==> src/rtl/uart_boot_loader_if.sv <==
// Byte stream from the UART receiver and the instruction-memory write port
// of the boot loader. The loader uses the slave modport; the environment
// that feeds bytes and watches writes uses the master modport.
interface uart_boot_loader_if #(
  parameter int unsigned ADDR_W = 10
);
  logic              rx_valid;
  logic [7:0]        rx_data;
  logic              imem_we;
  logic [ADDR_W-1:0] imem_addr;
  logic [31:0]       imem_wdata;

  modport slave (
    input  rx_valid, rx_data,
    output imem_we, imem_addr, imem_wdata
  );

  modport master (
    output rx_valid, rx_data,
    input  imem_we, imem_addr, imem_wdata
  );
endinterface

==> src/rtl/uart_boot_loader.sv <==
// UART boot loader: frames A5, LEN lo, LEN hi, N*4 payload bytes (LSB first),
// XOR checksum. Writes words to instruction memory from address 0 and holds
// the core in reset until a verified image is stored.
// Optional inter-byte timeout: define BOOT_TIMEOUT_EN.
module uart_boot_loader #(
  parameter int unsigned ADDR_W         = 10,
  parameter int unsigned TIMEOUT_CYCLES = 1000000
) (
  input  logic              clk,
  input  logic              rst,
  uart_boot_loader_if.slave bus,
  output logic              cpu_rst,
  output logic              done,
  output logic              error
);
  localparam int unsigned CNT_W     = ADDR_W + 1;
  localparam logic [16:0] MAX_WORDS = 17'(64'd1 << ADDR_W);
  localparam logic [7:0]  SYNC      = 8'hA5;

  typedef enum logic [2:0] {
    S_IDLE, S_LEN0, S_LEN1, S_DATA, S_CSUM, S_DONE, S_ERR
  } state_t;

  state_t            state_q, state_d;
  logic [15:0]       len_q, len_d;
  logic [CNT_W-1:0]  word_cnt_q, word_cnt_d;
  logic [1:0]        byte_cnt_q, byte_cnt_d;
  logic [23:0]       asm_q, asm_d;
  logic [7:0]        xsum_q, xsum_d;
  logic              we_q, we_d;
  logic [ADDR_W-1:0] addr_q, addr_d;
  logic [31:0]       wdata_q, wdata_d;
  logic              cpu_rst_d, done_d, error_d;
  logic [15:0]       n_c;
  logic              timeout_c;

  assign n_c            = {bus.rx_data, len_q[7:0]};
  assign bus.imem_we    = we_q;
  assign bus.imem_addr  = addr_q;
  assign bus.imem_wdata = wdata_q;

  // A zero timeout would fire on the first idle cycle of every frame.
  if (TIMEOUT_CYCLES == 0) begin : g_bad_timeout
    $error("TIMEOUT_CYCLES must be nonzero");
  end

`ifdef BOOT_TIMEOUT_EN
  localparam int unsigned TO_W = $clog2(TIMEOUT_CYCLES + 1);
  logic [TO_W-1:0] to_cnt_q;
  logic            active_c;

  assign active_c  = (state_q == S_LEN0) || (state_q == S_LEN1) ||
                     (state_q == S_DATA) || (state_q == S_CSUM);
  assign timeout_c = active_c && !bus.rx_valid &&
                     (to_cnt_q == TO_W'(TIMEOUT_CYCLES - 1));

  // Count consecutive idle cycles while a frame is in progress.
  always_ff @(posedge clk) begin
    if (rst || !active_c || bus.rx_valid) to_cnt_q <= '0;
    else                                  to_cnt_q <= to_cnt_q + TO_W'(1);
  end
`else
  assign timeout_c = 1'b0;
`endif

  // State and datapath registers; outputs are registered copies of *_d.
  always_ff @(posedge clk) begin
    if (rst) begin
      state_q    <= S_IDLE;
      len_q      <= '0;
      word_cnt_q <= '0;
      byte_cnt_q <= '0;
      asm_q      <= '0;
      xsum_q     <= '0;
      we_q       <= 1'b0;
      addr_q     <= '0;
      wdata_q    <= '0;
      cpu_rst    <= 1'b1;
      done       <= 1'b0;
      error      <= 1'b0;
    end else begin
      state_q    <= state_d;
      len_q      <= len_d;
      word_cnt_q <= word_cnt_d;
      byte_cnt_q <= byte_cnt_d;
      asm_q      <= asm_d;
      xsum_q     <= xsum_d;
      we_q       <= we_d;
      addr_q     <= addr_d;
      wdata_q    <= wdata_d;
      cpu_rst    <= cpu_rst_d;
      done       <= done_d;
      error      <= error_d;
    end
  end

  // Frame parser: every transition is gated by rx_valid except the timeout.
  always_comb begin
    state_d    = state_q;
    len_d      = len_q;
    word_cnt_d = word_cnt_q;
    byte_cnt_d = byte_cnt_q;
    asm_d      = asm_q;
    xsum_d     = xsum_q;
    we_d       = 1'b0;
    addr_d     = addr_q;
    wdata_d    = wdata_q;
    cpu_rst_d  = cpu_rst;
    done_d     = done;
    error_d    = error;

    if (timeout_c) begin
      state_d = S_ERR;
      error_d = 1'b1;
    end else if (bus.rx_valid) begin
      case (state_q)
        S_IDLE: begin
          if (bus.rx_data == SYNC) begin
            state_d    = S_LEN0;
            word_cnt_d = '0;
            byte_cnt_d = '0;
          end
        end
        S_LEN0: begin
          len_d[7:0] = bus.rx_data;
          xsum_d     = '0;
          state_d    = S_LEN1;
        end
        S_LEN1: begin
          len_d[15:8] = bus.rx_data;
          if (17'(n_c) > MAX_WORDS) begin
            state_d = S_ERR;
            error_d = 1'b1;
          end else if (n_c == 16'd0) begin
            state_d = S_CSUM;
          end else begin
            state_d = S_DATA;
          end
        end
        S_DATA: begin
          xsum_d     = xsum_q ^ bus.rx_data;
          byte_cnt_d = byte_cnt_q + 2'd1;
          case (byte_cnt_q)
            2'd0: asm_d[7:0]   = bus.rx_data;
            2'd1: asm_d[15:8]  = bus.rx_data;
            2'd2: asm_d[23:16] = bus.rx_data;
            default: begin
              we_d       = 1'b1;
              addr_d     = word_cnt_q[ADDR_W-1:0];
              wdata_d    = {bus.rx_data, asm_q};
              word_cnt_d = word_cnt_q + CNT_W'(1);
              if (17'(word_cnt_q) + 17'd1 == 17'(len_q)) state_d = S_CSUM;
            end
          endcase
        end
        S_CSUM: begin
          if (bus.rx_data == xsum_q) begin
            state_d   = S_DONE;
            done_d    = 1'b1;
            cpu_rst_d = 1'b0;
          end else begin
            state_d = S_ERR;
            error_d = 1'b1;
          end
        end
        S_DONE: begin
          state_d = S_DONE;
        end
        S_ERR: begin
          if (bus.rx_data == SYNC) begin
            state_d    = S_LEN0;
            error_d    = 1'b0;
            word_cnt_d = '0;
            byte_cnt_d = '0;
          end
        end
        default: state_d = S_IDLE;
      endcase
    end
  end
endmodule

==> src/flat_wrapper.sv <==
// flat-port wrapper written by rule: the top's interface ports become plain ports
module uart_boot_loader_flat 
#(
  parameter int unsigned ADDR_W         = 10,
  parameter int unsigned TIMEOUT_CYCLES = 1000000
)
  (clk, rst, cpu_rst, done, error, bus_rx_valid, bus_rx_data, bus_imem_we, bus_imem_addr, bus_imem_wdata);
  uart_boot_loader_if #(.ADDR_W(ADDR_W)) bus_i ();
  input  logic clk;
  input  logic rst;
  output logic cpu_rst;
  output logic done;
  output logic error;
  input wire logic [$bits(bus_i.rx_valid)-1:0] bus_rx_valid;
  input wire logic [$bits(bus_i.rx_data)-1:0] bus_rx_data;
  output wire logic [$bits(bus_i.imem_we)-1:0] bus_imem_we;
  output wire logic [$bits(bus_i.imem_addr)-1:0] bus_imem_addr;
  output wire logic [$bits(bus_i.imem_wdata)-1:0] bus_imem_wdata;
  assign bus_i.rx_valid = bus_rx_valid;
  assign bus_i.rx_data = bus_rx_data;
  assign bus_imem_we = bus_i.imem_we;
  assign bus_imem_addr = bus_i.imem_addr;
  assign bus_imem_wdata = bus_i.imem_wdata;
  uart_boot_loader #(.ADDR_W(ADDR_W), .TIMEOUT_CYCLES(TIMEOUT_CYCLES)) u_core (.clk(clk), .rst(rst), .bus(bus_i), .cpu_rst(cpu_rst), .done(done), .error(error));
endmodule
==> config.mk <==
export PLATFORM = asap7
export DESIGN_NAME = uart_boot_loader_flat
export DESIGN_NICKNAME = d
export VERILOG_FILES = /design/src/rtl/uart_boot_loader_if.sv /design/src/rtl/uart_boot_loader.sv /design/src/flat_wrapper.sv
export SDC_FILE = /design/constraint.sdc
export NUM_CORES = 1
export LEC_CHECK = 0
export BUFFER_PORTS_ARGS = -buffer_cell BUFx2_ASAP7_75t_R
export CORE_MARGIN = 2
export CORE_UTILIZATION = 49
export CORNER = TC
export DETAILED_ROUTE_END_ITERATION = 10
export GPL_TIMING_DRIVEN = 1
export PLACE_DENSITY_LB_ADDON = 0.3
export SYNTH_ARGS = -nofsm -noshare
export SYNTH_HDL_FRONTEND = slang
export SYNTH_SLANG_ARGS = --single-unit
==> constraint.sdc <==
# times in ps, capacitances in fF
create_clock -name clk -period 415 [get_ports clk]
set_input_delay 20.75 -clock clk [delete_from_list [all_inputs] [get_ports clk]]
set_output_delay 20.75 -clock clk [all_outputs]
set_load 2 [all_outputs]
Word-level counts from Yosys, hierarchy flattened --
Index checks and enable logic that the tools add are counted. W data, S select, Z words.
Word-level totals: bits in registers 110, output and inout bits 46, word-level logic and storage cells 79, bits of input ports 11
Cells by class: multiplexer cells 18, $lt $le $gt $ge 1, eq/ne operators 17, reductions and logical operators 21, bitwise operators 4, add/subtract/negate cells 3
Operators with widths (count):
- $mux W11 | 2
- $pmux W11 S2 | 1
- $pmux W3 S6 | 1
- $reduce_and A3 Y1 | 6
- $eq A17 B16 Y1 | 1
- $gt A16 B11 Y1 const B | 1
- $logic_not A16 Y1 | 1
- $pmux W8 S2 | 1
- $mux W3 | 5
- $add A11 B1 Y12 const B | 1
- $add A11 B1 Y11 const B | 1
- $eq A3 B3 Y1 const B | 3
- $eq A8 B8 Y1 | 1
- $eq A8 B8 Y1 const B | 1
- $ne A2 B1 Y1 const B | 4
- $reduce_and A4 Y1 | 2
- $xor A8 B8 Y8 | 1
- $eq A3 B2 Y1 const B | 2
- $reduce_and A2 Y1 | 3
- $reduce_or A3 Y1 | 2
- $reduce_and A5 Y1 | 1
- $mux W1 | 4
- $mux W2 | 2
- $ne A2 B2 Y1 const B | 2
- 12 further kinds | 15

Logic depth before layout (Yosys ltp) --
Gate-level depths: netlist of the first run.
depth in word-level cells 5, depth in mapped cells 9

Worst setup path after synthesis of the first run --
Ideal clock, no wire load.
path kind flip-flop to flip-flop, start register u_core.word_cnt_q[2], end register u_core.state_q[2], setup slack 79.2 ps, arrival time 315.6 ps, stages on the path, launching flop included 9, library setup time 20.3 ps, buffers on the path 1, path through DFFHQNx1 OR4x1 BUFx6f OR3x2 AO32x1 AO32x1 AND5x1 OA221x2 AOI211x1
Between the ends: word-level cells in the longest chain between the ends 4
Ends and longest elaborated chain:
- start, declared | line uart_boot_loader.sv:26 | logic [CNT_W-1:0] word_cnt_q, word_cnt_d;
- start signal, assigned | line uart_boot_loader.sv:84 | word_cnt_q <= word_cnt_d;
- $add A11 B1 Y12 | line uart_boot_loader.sv:152 | if (17'(word_cnt_q) + 17'd1 == 17'(len_q)) state_d = S_CSUM;
- $eq A17 B16 Y1 | line uart_boot_loader.sv:152
- $ne A2 B1 Y1 (no line)
- $reduce_and A4 Y1 (no line)
- end signal, assigned | line uart_boot_loader.sv:82 | state_q <= state_d;
- end, declared | line uart_boot_loader.sv:24 | state_t state_q, state_d;
No other way between the ends. A chain may end at the register's enable or synchronous reset.

Final worst setup path of the first run --
Ends and elaborated chain as after synthesis.

==> results of run 1 <==
[stage by stage]
stage | hold WS (ps) | setup slack, ps
2_1_floorplan | 29.98 | 79.17
3_3_place_gp | 53.67 | 60.13
3_5_place_dp | 54.61 | 53.57
4_1_cts | 0.2715 | 47.43
5_1_grt | -0.1216 | 36.09
6_report | 3.678 | 45.37
[state kept, by name (all words and copies together), names as in the netlist]
| signal | count |
|---|---|
| u_core.byte_cnt_q | 2 |
| u_core.asm_q | 24 |
| u_core.cpu_rst | 1 |
| u_core.bus.imem_wdata | 32 |
| u_core.done | 1 |
| u_core.state_q | 3 |
| u_core.error | 1 |
| u_core.bus.imem_addr | 10 |
| u_core.xsum_q | 8 |
| u_core.word_cnt_q | 11 |
| u_core.len_q | 16 |
| u_core.bus.imem_we | 1 |
[area by class of cell]
type / instances / area [um2] / share of cell area
clock inverter: 2 / 0.1895 / 0.002299
inverter: 63 / 2.770 / 0.03360
tap: 90 / 2.624 / 0.03183
sequential: 110 / 32.08 / 0.3890
multi-input combinational: 353 / 37.43 / 0.4539
timing repair buffer: 70 / 5.365 / 0.06508
clock buffer: 14 / 1.997 / 0.02423
[logic make-up (layout without fill, tap and decap cells)]
| logic type | after synthesis | after routing | share of synthesized area |
|---|---|---|---|
| compound gates | 140 | 140 | 0.2155 |
| xor+xnor | 26 | 26 | 0.05494 |
| buf+inv | 113 | 149 | 0.08748 |
| flops | 110 | 110 | 0.4211 |
| simple gates | 187 | 187 | 0.2209 |
[cell usage in the layout, fill, tap and decap left out, types with 3 or more instances in the layout]
cell / instances
AOI211x1: 3
OA21x2: 18
INVx1: 62
OAI22x1: 11
NAND2x1: 95
BUFx3: 8
AND5x1: 3
XOR2x2: 6
OR5x1: 3
BUFx4: 9
AND4x1: 3
AND3x1: 12
NOR2x1: 16
AOI21x1: 5
OR4x1: 6
AO21x1: 10
AND2x2: 19
XNOR2x2: 19
OAI21x1: 3
BUFx2: 60
AO32x1: 4
OR3x1: 16
OR2x2: 11
OA211x2: 84
DFFHQNx1: 110
[power breakdown]
part	switching (mW)	internal (mW)	leakage, nW
Combinational	0.101	0.0980	54.6
Clock	0.104	0.0948	2.91
Sequential	0.0217	0.350	24.1
[metal layers]
layer | wire [um] | vias up | GRT usage
M7 | 0 | - | 0
M6 | 0 | 0 | 0
M5 | 44 | 0 | 0.02167
M4 | 109 | 49 | 0.01673
M3 | 707 | 247 | 0.1276
M2 | 554 | 2744 | 0.1444
M1 | - | 1995 | -
[what timing repair did]
| item | in CTS | in global routing |
|---|---|---|
| gates resized for setup | 0 | 0 |
| endpoints found under the setup margin | 0 | 0 |
| hold endpoints to repair | 10 | 6 |
| hold buffers | 1 | 3 |
[worst max-delay path by stage]
stage,startpoint,to,slack (ps)
floorplan,u_core.word_cnt_q[2],u_core.state_q[2],79
global placement,u_core.word_cnt_q[2],u_core.state_q[2],60
detailed placement,u_core.word_cnt_q[2],u_core.state_q[2],54
CTS,u_core.word_cnt_q[2],u_core.state_q[2],47
global route,u_core.word_cnt_q[2],u_core.state_q[2],36
finish,u_core.word_cnt_q[2],u_core.state_q[2],45
[worst register-to-register path: cells and delay by family (launching register included)]
kind	cells	stage delay, ps
AOI/OAI and AO/OA	4	120
DFF	1	77
and+or+nand+nor	3	157
==> metrics, run 1 <==
status completed; Syn Inst Count roughly 580; first-pass GRT wire length 2244 um; WL/cell 2.017 um; CTS buffer count 9; I/O pins 57; fin util 0.5488; Peak VDD IR roughly 2.8 mV; startpoint types flop; total power 769.7 uW; Worst Path Max Fanout 9; share of cells above drive strength 1 0.4020; grt ovf 0; Final Max Slew Viols 0; Area growth, synth to finish 8.250%; Nets ~620; WHS Endpoint u_core.asm_q[22]; Setup TNS 0 ps; Starting Density 0.5069; fmax 2705 MHz; worst slew pin tran roughly 170 ps; IO Port Bufs 56; CP Cell Sequence OR4x1 -> OR3x2 -> AO32x1 -> AO32x1 -> AND5x1 -> OA221x2 -> AOI211x1; Rel. slew slack 0.4582; Reg2Reg Setup Slack 45 ps; Mean Syn Cell Area about 0.13 um2; Total GRT Usage 0.06396; most instantiated library cell after synthesis DFFHQNx1; die width 16.47 um; Post-Syn Area around 76 um2; critical path class reg -> reg; Area contributors post-synth DFFHQNx1 (42%), OA211x2 (13%), NAND2x1 (11%); leading area contributor after synthesis DFFHQNx1; ANT nets after route 0; DR DRC count 0; vias in the first global route around 4,500; Post-CTS Setup Repair Bufs 0; CTS Sinks 110; CP Capture Type flop; DP Area ~80 um2; clock root buffer BUFx4; Hold Path Class in -> reg; #FFs+latches synth 110; Seq/Total Area, Yosys 0.4211; largest net degree at the start of global routing 75; max cap viols 0; Post-Layout Inst Area 82.45 um2; Crit-path slowest cell DFFHQNx1; DRT Wirelength 1416 um; Leak 81.64 nW; Iter 0 DRT Violations 161; final setup violation count 0; CP delay by family, top simple AND/OR/NAND/NOR gates; via count 5,035; critical path depth in cells 7; Post-synth top cells DFFHQNx1 (110), NAND2x1 (95), OA211x2 (84); PD cells between 9000 and 10,000 mW/mm2; dpl hpwl just under 1000 um; worst r2r path cells 7; post-synthesis cell type count 30; Critical Path RT 467 ps; total core area 150.2 um2; critical path arrival 422 ps; Vert. Die Dim 16.47 um; Cell Rows 45; CP Buf/Inv Count 0; RSZ-0062 raised after global routing false; post-synth top area share 0.4211; Synth async-reset ratio 0; Hold Path Depth 2; Clk Latency, worst-skew pair 68 ps; Finished Layout Cells around 700; Longest Clk Path Bufs 2; via density per instance approximately 7.2; Post-Syn Nets 587; fillers 773; RD Place Congestion 0.5469; FF-to-FF Start u_core.word_cnt_q[2]; prevailing post-synth register cell DFFHQNx1; Placed Cells 682; Tmin final 369.6 ps; # diodes 0; H-tree depth 3; most frequent CP cell AO32x1; Warnings, synthesis 1; clk_skew between 4 and 5 ps; CP max stage delay 77 ps; fin crit share 0.8907; final hold violations 0; reg2reg end u_core.state_q[2]; TritonCTS clock tree built; router iterations before antenna repair 4; hold_sp bus_rx_data[6]; die area approximately 270 um2; clk slew on worst S/H paths just over 30 ps
Power figures use the tool's default switching activity.
==> run 2, diff against run 1 <==
--- a/config.mk
+++ b/config.mk
@@ -5,7 +5,7 @@
 export SDC_FILE = /design/constraint.sdc
 export NUM_CORES = 1
 export LEC_CHECK = 0
-export BUFFER_PORTS_ARGS = -buffer_cell BUFx2_ASAP7_75t_R
+export BUFFER_PORTS_ARGS = -buffer_cell BUFx3_ASAP7_75t_R
 export CORE_MARGIN = 2
 export CORE_UTILIZATION = 49
 export CORNER = TC
==> metrics, run 2 (synthesis results as in run 1) <==
status completed; WL/cell 2.021 um; max cap viols 0; fin crit share 0.8910; Rel. slew slack 0.4555; CTS Sinks 110; clk_skew 5.104 ps; Post-CTS Setup Repair Bufs 0; ANT nets after route 0; fillers 753; RSZ-0062 raised after global routing false; total core area 150.2 um2; Peak VDD IR 2.251 mV; DR DRC count 0; most frequent CP cell AO32x1; worst r2r path cells 7; Longest Clk Path Bufs 2; Min Hold Slack 8.211 ps; Leak around 86 nW; Vert. Die Dim 16.47 um; die area roughly 270 um2; Critical Path RT 468 ps; Post-Layout Inst Area approximately 84 um2; DP Area 80.61 um2; router iterations before antenna repair 4; fmax 2704 MHz; Cell Rows 45; critical path class reg -> reg; Finished Layout Cells 708; share of cells above drive strength 1 0.4078; grt ovf 0; Reg2Reg Setup Slack 45 ps; Area growth, synth to finish 10.59%; CTS buffer count 9; vias in the first global route 4,571; clock root buffer BUFx4; total power 808.9 uW; Hold Path Class in -> reg; max reg flops 32; TritonCTS clock tree built; via count 5,013; # diodes 0; Setup TNS 0 ps; clk slew on worst S/H paths ~33 ps; critical path depth in cells 7; CTS resizes 0; CP Capture Type flop; PD cells 9604 mW/mm2; reg2reg end u_core.state_q[2]; DRT Wirelength 1431 um; Final Max Slew Viols 0; final setup violation count 0; CP delay by family, top simple AND/OR/NAND/NOR gates; Placed Cells between 600 and 700; dpl hpwl 960.4 um; Tmin final 369.8 ps; FF-to-FF Start u_core.word_cnt_q[2]; worst setup path end u_core.state_q[2]; worst slew pin tran 174.2 ps; final hold violations 0; largest net degree at the start of global routing 80; most frequent cells in the layout DFFHQNx1 (110), NAND2x1 (95), OA211x2 (84), INVx1 (62), BUFx3 (62); Worst Path Max Fanout 9; startpoint types flop; I/O pins 57; Total GRT Usage 0.06464; via density per instance just over 7; RD Place Congestion 0.5454; Starting Density 0.5069; CP Buf/Inv Count 0; Clk Latency, worst-skew pair approximately 68 ps; Iter 0 DRT Violations 139; critical path arrival 423 ps; first-pass GRT wire length 2268 um; CP max stage delay 77 ps; IO Port Bufs 56; commonest non-fill, non-tap cell in the layout DFFHQNx1; CP startpoint u_core.word_cnt_q[2]; H-tree depth 3; Crit-path slowest cell DFFHQNx1; die width roughly 16 um; CP Cell Sequence OR4x1 -> OR3x2 -> AO32x1 -> AO32x1 -> AND5x1 -> OA221x2 -> AOI211x1; Nets roughly 620
-- run 2: changes by cell type in the layout (fill, tap and decap cells not counted) --
| cell | change |
|---|---|
| BUFx2 | -48 |
| BUFx10 | -1 |
| INVx6 | -1 |
| BUFx24 | +2 |
| BUFx3 | +54 |
-- run 2: worst min path at each step --
| stage | start | endpoint | cells after the start |
|---|---|---|---|
| final | rst | u_core.bus.imem_addr[7] | 5 |
| after global routing | rst | u_core.cpu_rst | 4 |
| after CTS | rst | u_core.cpu_rst | 4 |
| after detailed placement | rst | u_core.word_cnt_q[4] | 2 |
| after global placement | rst | u_core.word_cnt_q[4] | 2 |
| after floorplan | rst | u_core.bus.imem_addr[7] | 2 |
-- run 2: worst register-to-register path, stage delays in order, from the launching register on --
cell      delay [ps]
DFFHQNx1          77
OR4x1             73
OR3x2             58
AO32x1            35
AO32x1            31
AND5x1            27
OA221x2           40
AOI211x1          15
-- run 2: per-layer routing --
layer,GRT usage,routed length (um)
M2,0.1472,575
M3,0.1304,702
M6,0,0
M7,0,0
M5,0.02106,49
M4,0.01453,104
-- run 2: final cells by class --
type,count,area [um2],share of cell area
clock buffer,15,2.668,0.03168
multi-input combinational,353,37.43,0.4443
clock inverter,1,0.07290,0.0008655
inverter,63,2.770,0.03289
tap,90,2.624,0.03116
timing repair buffer,76,6.590,0.07824
sequential,110,32.08,0.3808
-- run 2: per-stage QoR --
stage | setup slack (ps) | utilization
after floorplan | 79.17 | -
after global placement | 58.88 | 0.5365
after detailed placement | 52.87 | 0.5365
after CTS | 47.03 | 0.5606
after global routing | 38.54 | 0.5606
final | 45.22 | 0.5606
-- run 2: repair_timing --
item | in CTS | in global routing
hold buffers | 12 | 0
hold endpoints to repair | 51 | 0
endpoints found under the setup margin | 0 | 0
-- run 2: where the power goes --
| group | switching [mW] | internal, mW |
|---|---|---|
| sequential | 0.0232 | 0.350 |
| combinational | 0.0999 | 0.100 |
| clock | 0.105 | 0.131 |
==> run 3, diff against run 2 <==
--- a/config.mk
+++ b/config.mk
@@ -6,8 +6,9 @@
 export NUM_CORES = 1
 export LEC_CHECK = 0
 export BUFFER_PORTS_ARGS = -buffer_cell BUFx3_ASAP7_75t_R
+export CORE_ASPECT_RATIO = 1.1
 export CORE_MARGIN = 2
-export CORE_UTILIZATION = 49
+export CORE_UTILIZATION = 45
 export CORNER = TC
 export DETAILED_ROUTE_END_ITERATION = 10
 export GPL_TIMING_DRIVEN = 1
==> metrics, run 3 (synthesis results as in run 1) <==
TritonCTS clock tree built; hold buffer count at CTS 11; most frequent CP cell OA211x2; vias in the first global route around 4,600; clk slew on worst S/H paths 30 ps; M3 Wirelength 696 um; Flop pwr share 0.498; Int Power 524.8 uW; worst slew pin tran 157.4 ps; CP Capture Type flop; CTS buffer count 9; Nets 624; Clk Latency, worst-skew pair 67 ps; most frequent cells in the layout DFFHQNx1 (110), NAND2x1 (95), OA211x2 (84), INVx1 (62), BUFx3 (61); M4 wire len 91 um; Peak VDD IR 2.301 mV; clock root buffer BUFx4; Rel. slew slack 0.5082; DR DRC count 0; Routed M2 length roughly 570 um; Tmin final 374.3 ps; worst r2r path cells 7; WL/cell 1.961 um; Worst Path Max Fanout 47; final hold violations 0; RD Place Congestion 0.5399; startpoint types flop; fin crit share 0.9019; CP delay by family, top simple AND/OR/NAND/NOR gates; die width 16.40 um; fillers 799; Final Max Slew Viols 0; fmax 2672 MHz; Finished Layout Cells around 720; max reg flops 32; Vert. Die Dim 17.64 um; ANT nets after route 0; Leak around 85 nW; router iterations before antenna repair 4; max cap viols 0; CP Buf/Inv Count 2; via density per instance 6.864; first-pass GRT wire length 2244 um; Starting Density 0.4676; largest net degree at the start of global routing between 50 and 60; CTS resizes 0; # diodes 0; Clk network pwr share 0.232; dpl hpwl 984.6 um; Longest Clk Path Bufs 2; I/O pins 57; final setup violation count 0; CP startpoint u_core.state_q[2]; Post-CTS Setup Repair Bufs 0; H-tree depth 3; PD cells ~8900 mW/mm2; share of cells above drive strength 1 0.4068; CTS Sinks 110; Cell Rows a little under 50; CP max stage delay between 90 and 100 ps; Crit-path slowest cell DFFHQNx1; Sw Share 0.2969; Setup TNS 0 ps; die area 289.4 um2; worst setup path end u_core.bus.imem_wdata[7]; total core area 162.9 um2; Area growth, synth to finish 9.877%; CP Cell Sequence INVx1 -> OR4x1 -> OA211x2 -> AND3x1 -> BUFx10 -> NAND2x1 -> OA211x2; commonest non-fill, non-tap cell in the layout DFFHQNx1; Reg2Reg Setup Slack between 40 and 50 ps; DRT Wirelength 1402 um; Iter 0 DRT Violations 127; clk_skew 4.560 ps; FF-to-FF Start u_core.state_q[2]; critical path arrival 428 ps; Hold Path Class in -> reg; Placed Cells 689; grt ovf 0; via count between 4,000 and 5,000; RSZ-0062 raised after global routing false; Critical Path RT 469 ps; reg2reg end u_core.bus.imem_wdata[7]; critical path depth in cells 7; IO Port Bufs 56; Comb pwr share 0.270; critical path class reg -> reg; status completed; switching pwr 221.7 uW; Total GRT Usage 0.05966
## run 3: per-layer routing
metal	up-vias	share of wire	global-route usage
M1	2006	-	-
M2	2659	0.41	0.1339
M3	199	0.50	0.1222
M4	44	0.065	0.01189
M5	0	0.032	0.02081
M6	0	0	0
M7	-	0	0
## run 3: tightest hold or removal path, cell delays in order
cell     delay (ps)
BUFx2            13
BUFx2            16
BUFx3            20
AO21x1           18
AOI21x1           8
## run 3: power by group through the flow
stage / registers (mW) / clock network (mW) / logic [mW]
finish: 0.372 / 0.173 / 0.201
global route: 0.373 / 0.184 / 0.210
CTS: 0.372 / 0.176 / 0.201
detailed placement: 0.386 / 0 / 0.198
global placement: 0.386 / 0 / 0.195
floorplan: 0.380 / 0 / 0.182
## run 3: metrics by stage
step	hold slack (ps)	power [mW]	util	cell area, um2	worst slack (ps)
finish	11.54	0.7465	0.5138	83.69	40.69
floorplan	29.98	0.5619	-	76.17	79.17
CTS	8.292	0.7481	0.5138	83.69	48.15
global route	8.318	0.7674	0.5138	83.69	27.69
global placement	53.83	0.5812	0.4979	81.11	55.98
detailed placement	53.31	0.5836	0.4979	81.11	51.08
## run 3: worst min path at each step
| stage | endpoint | cells past startpoint | slack, ps | from |
|---|---|---|---|---|
| finish | u_core.bus.imem_addr[7] | 5 | 12 | rst |
| global route | u_core.bus.imem_addr[7] | 5 | 8 | rst |
| CTS | u_core.bus.imem_addr[7] | 5 | 8 | rst |
| detailed placement | u_core.word_cnt_q[9] | 2 | 53 | rst |
| global placement | u_core.done | 1 | 54 | u_core.done |
| floorplan | u_core.bus.imem_addr[7] | 2 | 30 | rst |
## run 3: layout make-up
class	instances	area, um2	share of cell area
Clock buffer	14	1.677	0.02003
Clock inverter	1	0.1021	0.001220
Inverter	63	2.770	0.03310
Multi-Input combinational cell	353	37.43	0.4472
Sequential cell	110	32.08	0.3833
Tap cell	98	2.858	0.03415
Timing Repair Buffer	76	6.780	0.08101
